==> config.mk <==
export PLATFORM = ihp-sg13g2
export DESIGN_NAME = interrupt_sequencer
export DESIGN_NICKNAME = d
export VERILOG_FILES = /design/src/rtl/intc_pkg.sv /design/src/rtl/intc_pending_latch.sv /design/src/rtl/interrupt_sequencer.sv
export SDC_FILE = /design/constraint.sdc
export NUM_CORES = 1
export LEC_CHECK = 0
export ABC_AREA = 1
export ABC_CLOCK_PERIOD_IN_PS = 850
export BUFFER_PORTS_ARGS = -buffer_cell sg13g2_buf_2
export CORE_UTILIZATION = 47
export CTS_BUF_LIST = sg13g2_buf_4 sg13g2_buf_8
export DETAILED_ROUTE_END_ITERATION = 7
export GPL_TIMING_DRIVEN = 0
export HOLD_SLACK_MARGIN = 0.15
export PLACE_DENSITY = 0.79
export SLEW_MARGIN = 20
export SYNTH_ARGS = -nofsm -noshare
export SYNTH_HDL_FRONTEND = slang
export SYNTH_SLANG_ARGS = --single-unit
==> constraint.sdc <==
create_clock -name clk -period 0.85 [get_ports clk]
set_input_delay 0.085 -clock clk [delete_from_list [all_inputs] [get_ports clk]]
set_output_delay 0.085 -clock clk [all_outputs]
set_load 0.01 [all_outputs]
==> src/rtl/intc_pkg.sv <==
// Shared types and default geometry for the interrupt sequencer.
package intc_pkg;

  localparam int          DEF_DATA_W   = 16;
  localparam int          DEF_PC_W     = 32;
  localparam int          DEF_ADDR_W   = 20;
  localparam int          DEF_FLAGS_W  = 3;
  localparam int unsigned DEF_IVT_ADDR = 0;

  typedef enum logic [3:0] {
    IDLE,
    FLUSH,
    PUSH_PCH,
    PUSH_PCL,
    PUSH_FLG,
    RD_VH,
    WT_VH,
    RD_VL,
    WT_VL,
    LOAD,
    ACK
  } state_e;

endpackage

==> src/rtl/intc_pending_latch.sv <==
// Rising-edge detector plus sticky pending flag for the external interrupt line.
module intc_pending_latch (
  input  logic clk,
  input  logic rst,
  input  logic req_i,
  input  logic clr_i,
  output logic pending_o
);

  logic req_q;
  logic pending_q;
  logic pending_d;
  logic rise;

  assign rise = req_i & ~req_q;
  // Set beats clear so an edge landing in the ACK cycle is not lost.
  assign pending_d = rise | (pending_q & ~clr_i);

  // NOTE: sequential state is updated with non-blocking assignments only, so
  // every always_ff sees the pre-edge value of every other register.
  always_ff @(posedge clk) begin
    if (rst) begin
      req_q     <= 1'b0;
      pending_q <= 1'b0;
    end else begin
      req_q     <= req_i;
      pending_q <= pending_d;
    end
  end

  assign pending_o = pending_q;

endmodule

==> src/rtl/interrupt_sequencer.sv <==
// Interrupt entry sequencer: flush, push PC/flags, fetch vector, load PC, ack.
// Optional build macro INTC_MASK_EN adds an int_mask input that blocks entry.
module interrupt_sequencer
  import intc_pkg::*;
#(
  parameter int          DATA_W   = DEF_DATA_W,
  parameter int          PC_W     = DEF_PC_W,
  parameter int          ADDR_W   = DEF_ADDR_W,
  parameter int          FLAGS_W  = DEF_FLAGS_W,
  parameter int unsigned IVT_ADDR = DEF_IVT_ADDR
) (
  input  logic               clk,
  input  logic               rst,
  input  logic               interrupt,
  input  logic               safe_point,
  input  logic [PC_W-1:0]    pc_in,
  input  logic [FLAGS_W-1:0] flags_in,
  input  logic [ADDR_W-1:0]  sp_in,
  output logic               sp_dec,
  output logic               mem_req,
  output logic               mem_we,
  output logic [ADDR_W-1:0]  mem_addr,
  output logic [DATA_W-1:0]  mem_wdata,
  input  logic               mem_gnt,
  input  logic               mem_rvalid,
  input  logic [DATA_W-1:0]  mem_rdata,
  output logic               stall,
  output logic               flush,
  output logic               pc_load,
  output logic [PC_W-1:0]    pc_load_val,
  output logic               ack,
`ifdef INTC_MASK_EN
  input  logic               int_mask,
`endif
  output logic               busy
);

  localparam logic [ADDR_W-1:0] IVT_HI = ADDR_W'(IVT_ADDR);
  localparam logic [ADDR_W-1:0] IVT_LO = IVT_HI + ADDR_W'(1);

  state_e             state_q, state_d;
  logic [PC_W-1:0]    pc_q, pc_d;
  logic [FLAGS_W-1:0] flags_q, flags_d;
  logic [PC_W-1:0]    vec_q, vec_d;
  logic               pending;
  logic               masked;

`ifdef INTC_MASK_EN
  assign masked = int_mask;
`else
  assign masked = 1'b0;
`endif

  intc_pending_latch u_pending (
    .clk       (clk),
    .rst       (rst),
    .req_i     (interrupt),
    .clr_i     (state_q == ACK),
    .pending_o (pending)
  );

  // NOTE: every variable gets a default before the case so no path leaves it
  // unassigned, which would otherwise infer a latch.
  always_comb begin
    state_d = state_q;
    pc_d    = pc_q;
    flags_d = flags_q;
    vec_d   = vec_q;
    case (state_q)
      IDLE:     if (pending && safe_point && !masked) state_d = FLUSH;
      FLUSH: begin
        pc_d    = pc_in;
        flags_d = flags_in;
        state_d = PUSH_PCH;
      end
      PUSH_PCH: if (mem_gnt) state_d = PUSH_PCL;
      PUSH_PCL: if (mem_gnt) state_d = PUSH_FLG;
      PUSH_FLG: if (mem_gnt) state_d = RD_VH;
      RD_VH:    if (mem_gnt) state_d = WT_VH;
      WT_VH: if (mem_rvalid) begin
        vec_d[PC_W-1:DATA_W] = mem_rdata;
        state_d              = RD_VL;
      end
      RD_VL:    if (mem_gnt) state_d = WT_VL;
      WT_VL: if (mem_rvalid) begin
        vec_d[DATA_W-1:0] = mem_rdata;
        state_d           = LOAD;
      end
      LOAD:     state_d = ACK;
      ACK:      state_d = IDLE;
      default:  state_d = IDLE;
    endcase
  end

  always_ff @(posedge clk) begin
    if (rst) begin
      state_q <= IDLE;
      pc_q    <= '0;
      flags_q <= '0;
      vec_q   <= '0;
    end else begin
      state_q <= state_d;
      pc_q    <= pc_d;
      flags_q <= flags_d;
      vec_q   <= vec_d;
    end
  end

  // Outputs are forced low while rst is high so no transaction can slip out.
  always_comb begin
    sp_dec      = 1'b0;
    mem_req     = 1'b0;
    mem_we      = 1'b0;
    mem_addr    = '0;
    mem_wdata   = '0;
    stall       = 1'b0;
    flush       = 1'b0;
    pc_load     = 1'b0;
    pc_load_val = '0;
    ack         = 1'b0;
    busy        = 1'b0;
    if (!rst) begin
      busy  = (state_q != IDLE);
      stall = busy;
      case (state_q)
        FLUSH: flush = 1'b1;
        PUSH_PCH, PUSH_PCL, PUSH_FLG: begin
          mem_req  = 1'b1;
          mem_we   = 1'b1;
          mem_addr = sp_in;
          sp_dec   = mem_gnt;
          if (state_q == PUSH_PCH)      mem_wdata = pc_q[PC_W-1:DATA_W];
          else if (state_q == PUSH_PCL) mem_wdata = pc_q[DATA_W-1:0];
          else                          mem_wdata = DATA_W'(flags_q);
        end
        RD_VH: begin
          mem_req  = 1'b1;
          mem_addr = IVT_HI;
        end
        RD_VL: begin
          mem_req  = 1'b1;
          mem_addr = IVT_LO;
        end
        LOAD: begin
          pc_load     = 1'b1;
          pc_load_val = vec_q;
        end
        ACK:     ack = 1'b1;
        default: ;
      endcase
    end
  end

endmodule

Word-level counts from Yosys, hierarchy flattened. Index checks and enable logic that the tools add are counted.

Bits of input ports: 77. Output and inout bits: 76. Flip-flop bits (word level): 73.

Bitwise gates (word level): 5. Reduce and logical (&&, ||, !) cells: 8. Multiplexer cells: 30. Equality and inequality tests: 18.

Operator list (number): $mux W16 (4); $mux W32 (2); $pmux W20 S2 (1); $pmux W4 S10 (1); $mux W4 (8); $mux W20 (1); $eq A4 B3 Y1 const B (4); $ne A2 B2 Y1 const B (8); $mux W1 (13); $eq A4 B4 Y1 const B (3); $eq A4 B2 Y1 const B (2); $reduce_and A8 Y1 (1); $reduce_or A5 Y1 (1); $eq A4 B1 Y1 const B (1); $logic_not A4 Y1 (1); $reduce_and A2 Y1 (2); $reduce_bool A4 Y1 (1); $reduce_or A3 Y1 (1); $and A1 B1 Y1 (2); $not A1 Y1 (2); $logic_and A1 B1 Y1 (1); $or A1 B1 Y1 (1).

Longest topological paths before layout. Gate-level depths: netlist (run 1).

Depth in word-level cells: 5. Depth in mapped cells: 9. Mapped depth without buffers: 9.

Cells and area by module. From an unflattened synthesis (run 1), not the netlist that was laid out.

Cell total of the unflattened synthesis: 476. Area, all modules: 6990.3 sq um.

Modules (own cells, without submodules): interrupt_sequencer (instances 1, cells an instance 466, area an instance 6828.8 sq um); intc_pending_latch (instances 1, cells an instance 10, area an instance 161.5 sq um).

Least setup slack after synthesis (run 1). Ideal clock, no wire load.

Kind: flip-flop to output port. Start: register state_q[2]. End: output mem_wdata[0]. Stages on the path, launching flop included: 9. Required time: 0.765 ns. Data arrival time: 0.829 ns. Setup slack: -0.064 ns. Cell sequence: dfrbpq_1 > inv_4 > nor2_2 > inv_2 > o21ai_1 > nand2_2 > inv_4 > o21ai_1 > nor2b_1.

Longest elaborated chain between the ends: 5. Elaborated cells on any way between the ends: 8. Those cells by class: eq/ne (3); mux (4); reduce/logical (1).

RTL lines: start, declared (RTL line interrupt_sequencer.sv:41) `state_e state_q, state_d;`; start signal, assigned (RTL line interrupt_sequencer.sv:102) `state_q <= state_d;`; $eq A4 B2 Y1 (RTL line interrupt_sequencer.sv:125, interrupt_sequencer.sv:133); $mux W16 (RTL line interrupt_sequencer.sv:133) `else if (state_q == PUSH_PCL) mem_wdata = pc_q[DATA_W-1:0];`; $mux W16 (RTL line interrupt_sequencer.sv:132) `if (state_q == PUSH_PCH) mem_wdata = pc_q[PC_W-1:DATA_W];`; $mux W16 (*) (RTL line interrupt_sequencer.sv:125) `case (state_q)`; $mux W16 (*) (RTL line interrupt_sequencer.sv:122) `if (!rst) begin`; end, declared (RTL line interrupt_sequencer.sv:23) `output logic [DATA_W-1:0] mem_wdata,`.

Mark *: on every way between the ends. The rest lies on a longest branch, timed or not.

Worst setup path in the final report (run 1).
Start: register state_q[1]. End: output mem_wdata[8].

The elaborated chain is that of the path after synthesis.

==> flow_summary.json, run 1 <==
{
  "violations": "fanout limit, setup timing",
  "dieWidth_um": 157,
  "power_switching_uw": 3970,
  "fp.dieArea_um2": 24500,
  "dp_hpwl_um": 14900,
  "p_leak_uw": 0.274,
  "clkLatencyLatePin_ns": 0.35,
  "crit_path_start_kind": "flip-flop",
  "clock.fmax_ghz": 0.659,
  "drc": 0,
  "setup_slack_ns": -0.668,
  "portBuffers": 152,
  "slew_viol_final": 0,
  "yosys.area.top_type_share_pct": 51.5,
  "grt_use_total_pct": 13.6,
  "period_minus_slack_ns": 1.52,
  "slew_headroom_pct": 88.7,
  "ys_seq_area_share_pct": 51.5,
  "drt-wirelength-per-cell_um": 33.4,
  "drive_above_1_share_pct": 38.7,
  "final_common_cell": "buf_2",
  "worstSetupPathType": "flip-flop to output port",
  "cts_buffer_depth": 2,
  "p_per_area_nw_per_um2": 1140,
  "grt_pass1_vias": 4906,
  "drv_fanout": 1,
  "root_buffer": "buf_4",
  "ioPinCount": 153,
  "syn_area_um2": 6940,
  "max_cap_viol_count": 0,
  "cp.required_ns": 0.76,
  "synth-seq-cells": 73,
  "initial_utilization_pct": 49.0,
  "period_share_pct": 179,
  "taps": 0,
  "first_pass_iters": 5,
  "r2r_start": "state_q[2]$_SDFFE_PP0P_",
  "yosysTopAreaCell": "dfrbpq_1",
  "core_area_um2": 14200,
  "reg2reg_to": "vec_q[25]$_SDFFE_PP0P_",
  "hold_path.class": "primary input to flip-flop",
  "finalNetCount": 941,
  "reg2reg_slack_ns": -0.47,
  "tritoncts": "built",
  "final_core_util_pct": 86.6,
  "clkTransAtPathRegs_ns": 0.04,
  "avgSynthCellArea_um2": 14.7,
  "combPwrFrac_pct": 36.8,
  "cts-buffers-inserted": 17,
  "grt-ovfl-total": 0,
  "synth_area_leaders": "dfrbpq_1 (52%), o21ai_1 (9.5%), a21oi_1 (9.4%), inv_1 (6.0%), nor2_1 (5.5%)",
  "fin_worst_skew_ns": 0.00855,
  "min_path_cells": 5,
  "grt_antenna_before_repair": 0,
  "ctsHtreeMaxLevel": 4,
  "setup_violations": 148,
  "synth_cells": 471,
  "stdcell_count": 869,
  "switching_share_pct": 28.4,
  "fp-row-count": 31,
  "cp-end-kind": "output port",
  "cts.sinks": 73,
  "wirelength_um": 29000,
  "grt_max_degree": 17,
  "dieHeight_um": 157,
  "place_ws_ns": -0.445,
  "post-place-cells": 724,
  "nFillCells": 377,
  "grt_pass1_wl_um": 36700,
  "crit_fanout": 8,
  "via_per_inst": 6.28,
  "intPower_uw": 10000,
  "diodes": 0,
  "vdd_drop_max_uv": 15300,
  "fin_setup_tns_ns": -73.29,
  "cp-startpoint": "state_q[1]$_SDFFE_PP0P_",
  "worst_ep_arrival_time_ns": 1.43,
  "ant_nets": 0,
  "final_cell_mix": "buf_2 (170), inv_1 (80), o21ai_1 (73), tiehi (73), dfrbpq_1 (69)",
  "grt_setup_unrepaired": "yes",
  "hold_viol": 0,
  "areaGrowthSynthToFinish_pct": 76.8,
  "p_seq_share_pct": 45.0,
  "vias": 5458,
  "ys_types": 20,
  "p_clk_share_pct": 18.2,
  "status": "finished, violations left",
  "drt_iter0_markers": 638,
  "critPathCapture": "mem_wdata[8]",
  "gp_congestion": 0.546,
  "yosysWarnings": 1,
  "tightest_slew_ns": 0.282,
  "r2r.worst_path.cells": 9,
  "holdWs_ns": 0.238
}
worst max-delay path, stage by stage (launching register included):
cell      delay (ns)
dfrbpq_2        0.24
nand2_1         0.23
nor2_2          0.11
buf_2           0.11
buf_8           0.09
a22oi_1         0.08
nor2_1          0.11
buf_2           0.12
power groups by stage:
stage | Clock [uW] | Combinational, uW | Sequential [uW]
after floorplan | 0 | 1660 | 6130
after global placement | 0 | 2320 | 6200
after global routing | 2680 | 5380 | 6320
after CTS | 2420 | 3960 | 6180
final | 2550 | 5140 | 6280
after detailed placement | 0 | 2520 | 6230
cell type report:
cell class,count,area [um^2],area share (%)
Multi-Input combinational cell,283,2770,22.6
Clock buffer,17,392,3.19
Buffer,32,597,4.86
Sequential cell,73,3580,29.2
Inverter,80,477,3.89
Clock inverter,7,38.1,0.310
Timing Repair Buffer,304,3890,31.7
Tie cell,73,530,4.32
per-stage QoR:
stage          instance area (um^2)  total power, uW
6_report                      12300            14000
5_1_grt                       12300            14400
4_1_cts                       11600            12500
3_5_place_dp                   9060             8750
3_3_place_gp                   8850             8520
2_1_floorplan                  7470             7800
layer usage:
layer / routed length [um] / vias up / global-route usage (%)
Metal3: 10300 / 630 / 17.5
Metal2: 13900 / 2522 / 37.8
Metal1: - / 2285 / -
Metal5: 93 / - / 0
Metal4: 4750 / 21 / 1.79
synthesized netlist by cell type:
cell	number
buf_8	3
nor2_2	8
nor2b_1	9
dfrbpq_1	73
nand2b_2	1
nand2_1	22
nand3_1	8
o21ai_1	73
buf_1	12
nor2_1	53
buf_2	15
tiehi	1
a21oi_1	72
inv_2	1
inv_1	76
a22oi_1	17
buf_4	4
nor2b_2	19
inv_4	3
nand2_2	1
how the worst min path moves through the flow:
stage                           from                    endpoint  slack [ns]
final                     mem_rvalid      vec_q[10]$_SDFFE_PP0P_        0.24
after global routing      safe_point     state_q[1]$_SDFFE_PP0P_        0.22
after CTS                        rst       vec_q[3]$_SDFFE_PP0P_        0.02
after detailed placement   interrupt  u_pending.req_q$_SDFF_PP0_        0.26
after global placement     interrupt  u_pending.req_q$_SDFF_PP0_        0.26
after floorplan            interrupt  u_pending.req_q$_SDFF_PP0_        0.18
cell families after synthesis:
| group | after synthesis | synth area share (%) |
|---|---|---|
| flops | 73 | 51.5 |
| compound gates | 162 | 21.6 |
| simple gates | 121 | 15.2 |
| other cells | 1 | 0.105 |
| buf+inv | 114 | 11.6 |
flip-flops by register name, summed over array words and instances, names as in the netlist:
| name | flops |
|---|---|
| u_pending.req_q | 1 |
| pc_q | 32 |
| vec_q | 32 |
| state_q | 4 |
| flags_q | 3 |
| u_pending.pending_o | 1 |
repair_timing:
action                                  4_1_cts  5_1_grt
pin swaps                                    16       26
resized for setup                           139       59
endpoints found under the setup margin      147      148
hold buffers                                 57        1
hold endpoints to repair                     73        1
setup buffers                                36       36
No activity file was read; power rests on OpenSTA's default activity.
==> inputs of run 2 (changes only) <==
- ABC_AREA: 1 -> default
- ABC_CLOCK_PERIOD_IN_PS: 850 -> 1300
- CORE_UTILIZATION: 47 -> 48
- PLACE_DENSITY: 0.79 -> 0.8
- clock period: 0.85 -> 1.3 ns (I/O delays scaled with it)
==> run 2 against run 1 <==
Against the previous run:
- cell count down 2.8%
- die area up 1.8%
- sequential share of layout area up 0.81 points
- via count down 11%
- power down 46%
- register-to-register slack better by 0.39 ns
- the run still ends with fanout limit, setup timing unresolved
- hold slack worse by 0.033 ns
- clock power down 37%
==> flow_summary.json, run 2 <==
{
  "grt_setup_unrepaired": "yes",
  "slew_headroom_pct": 90.3,
  "cp_slowest_stage_delay_ns": 0.20,
  "setup_slack_ns": -0.153,
  "syn_area_um2": 7260,
  "drc": 0,
  "ioPinCount": 153,
  "initial_utilization_pct": 49.0,
  "period_share_pct": 112,
  "reg_top3": "pc_q x32, vec_q x32, state_q x4",
  "areaGrowthSynthToFinish_pct": 64.6,
  "r2r_start": "state_q[1]$_SDFFE_PP0P_",
  "wirelength_um": 24000,
  "finalNetCount": 917,
  "final_common_cell": "buf_2",
  "worst_ep_arrival_time_ns": 1.32,
  "dieWidth_um": 158,
  "diodes": 0,
  "cts-buffers-inserted": 17,
  "yosysTopAreaCell": "dfrbpq_1",
  "via_per_inst": 5.72,
  "gp_congestion": 0.536,
  "cp_top_family": "buffers and inverters",
  "grt_antenna_before_repair": 0,
  "p_leak_uw": 0.306,
  "fp-row-count": 32,
  "portBuffers": 151,
  "clkLatencyLatePin_ns": 0.33,
  "grt_pass1_vias": 4588,
  "p_per_area_nw_per_um2": 637,
  "placed_cell_area_um2": 9380,
  "clock.fmax_ghz": 0.688,
  "drt-wirelength-per-cell_um": 28.4,
  "violations": "fanout limit, setup timing",
  "metal4_length_um": 2610,
  "clkTransAtPathRegs_ns": 0.04,
  "slowest_stage": "dfrbpq_2",
  "yosys.area.top_type_share_pct": 49.3,
  "crit_chain": "buf_16, nand2b_1, nor3_2, buf_8, buf_16, buf_16, and2_1, buf_2",
  "ys_types": 31,
  "tritoncts": "built",
  "critical_path.most_common_cell": "buf_16",
  "drive_above_1_share_pct": 34.4,
  "finish.instance_area_um2": 11900,
  "ctsHtreeMaxLevel": 4,
  "synth_area_leaders": "dfrbpq_1 (49%), nand2_1 (14%), a21oi_1 (11%), and2_1 (7.4%), buf_8 (3.6%)",
  "hold_viol": 0,
  "cts.sinks": 73,
  "ant_nets": 0,
  "synth_cells": 474,
  "drv_fanout": 1,
  "grt_pass1_wl_um": 32700,
  "tightest_slew_ns": 0.243,
  "cp.required_ns": 1.17,
  "cts_buffer_depth": 2,
  "synth-seq-cells": 73,
  "yosys-top-cells-count": "nand2_1 (141), a21oi_1 (85), dfrbpq_1 (73), and2_1 (59), nor2_1 (21)",
  "post-place-cells": 729,
  "period_minus_slack_ns": 1.45,
  "vias": 4836,
  "dr_wl_metal3_um": 8690,
  "drt_iter0_markers": 397,
  "crit_path_start_kind": "flip-flop",
  "root_buffer": "buf_4",
  "grt_max_degree": 17,
  "grt_use_total_pct": 11.8,
  "slew_viol_final": 0,
  "stdcell_count": 845,
  "crit_fanout": 8,
  "vdd_drop_max_uv": 9680,
  "grt-ovfl-total": 0,
  "taps": 0,
  "cp-startpoint": "state_q[1]$_SDFFE_PP0P_",
  "setup_violations": 79,
  "core_area_um2": 14800,
  "min_from": "mem_rvalid",
  "place_ws_ns": -0.281,
  "dp_hpwl_um": 14600,
  "first_pass_iters": 5,
  "status": "finished, violations left",
  "final_cell_mix": "buf_2 (171), nand2_1 (127), tiehi (73)",
  "fp.dieArea_um2": 24900,
  "dieHeight_um": 158,
  "nFillCells": 538,
  "fin_worst_skew_ns": 0.00256,
  "ys.flop_type": "dfrbpq_1",
  "avgSynthCellArea_um2": 15.3,
  "synth_most_common_cell": "nand2_1",
  "ys_seq_area_share_pct": 49.3,
  "path_buf_inv": 5,
  "worstSetupPathType": "flip-flop to output port",
  "wl_metal2_um": 12700,
  "hold_path.class": "primary input to flip-flop",
  "max_cap_viol_count": 0,
  "cp-end-kind": "output port",
  "yosysWarnings": 1
}
[run 2: path summary, 6_finish.rpt]
path / endpoint / slack, ns / cells after the start
hold / removal: vec_q[6]$_SDFFE_PP0P_ / 0.21 / 5
setup reg to reg: vec_q[29]$_SDFFE_PP0P_ / -0.08 / 8
setup / recovery: pc_load_val[17] / -0.15 / 8
hold reg to reg: vec_q[26]$_SDFFE_PP0P_ / 0.30 / 2
[run 2: area by class of cell]
cell class	instances	area [um^2]	area share (%)
plain buffers	36	673	5.64
tie cells	73	530	4.44
clock inverters	7	38.1	0.319
inverters	2	16.3	0.137
multi-input cells	359	3320	27.8
repair buffers	278	3390	28.4
flip-flops and latches	73	3580	30.0
clock buffers	17	392	3.28
[run 2: through the flow]
stage               util (%)  setup TNS [ns]  hold WS (ns)  power, uW
floorplan                  -               0         0.220       4520
global placement        61.8               0         0.284       4920
detailed placement      63.4          -20.44         0.289       5050
CTS                     78.5           -5.13         0.190       7220
global route            80.6          -13.98         0.195       7890
finish                  80.6           -8.03         0.205       7610
[run 2: worst reg2reg max path: cells and delay by family (launching register included)]
kind,cells,stage delay [ns]
AO/OA/AOI/OAI,1,0.08
AND/OR/NAND/NOR,3,0.49
buffers and inverters,4,0.47
flip-flops,1,0.21
[run 2: power breakdown]
part / switching (uW) / internal, uW
registers: 99.2 / 3380
clock network: 653 / 943
logic: 1150 / 1380
total: 1900 / 5710
[run 2: metal layers]
| layer | global-route usage [%] | share of wire (%) |
|---|---|---|
| Metal2 | 32.9 | 53 |
| Metal3 | 15.1 | 36 |
| Metal4 | 1.32 | 11 |
| Metal5 | 0 | 0.0042 |
[run 2: cells by family after synthesis]
logic type	share of synthesized area [%]
muxes	2.78
xor gates and xnor gates	0.200
DFF	49.3
other	0.100
buffers and inverters	7.70
AOI/OAI and AO/OA	11.3
and+or+nand+nor	28.7
[run 2: timing repair]
action	4_1_cts	5_1_grt
hold endpoints to repair	71	0
hold buffers	54	0
pin swaps	30	7
setup endpoints to repair	126	123
setup buffers	39	15
resized for setup	99	58
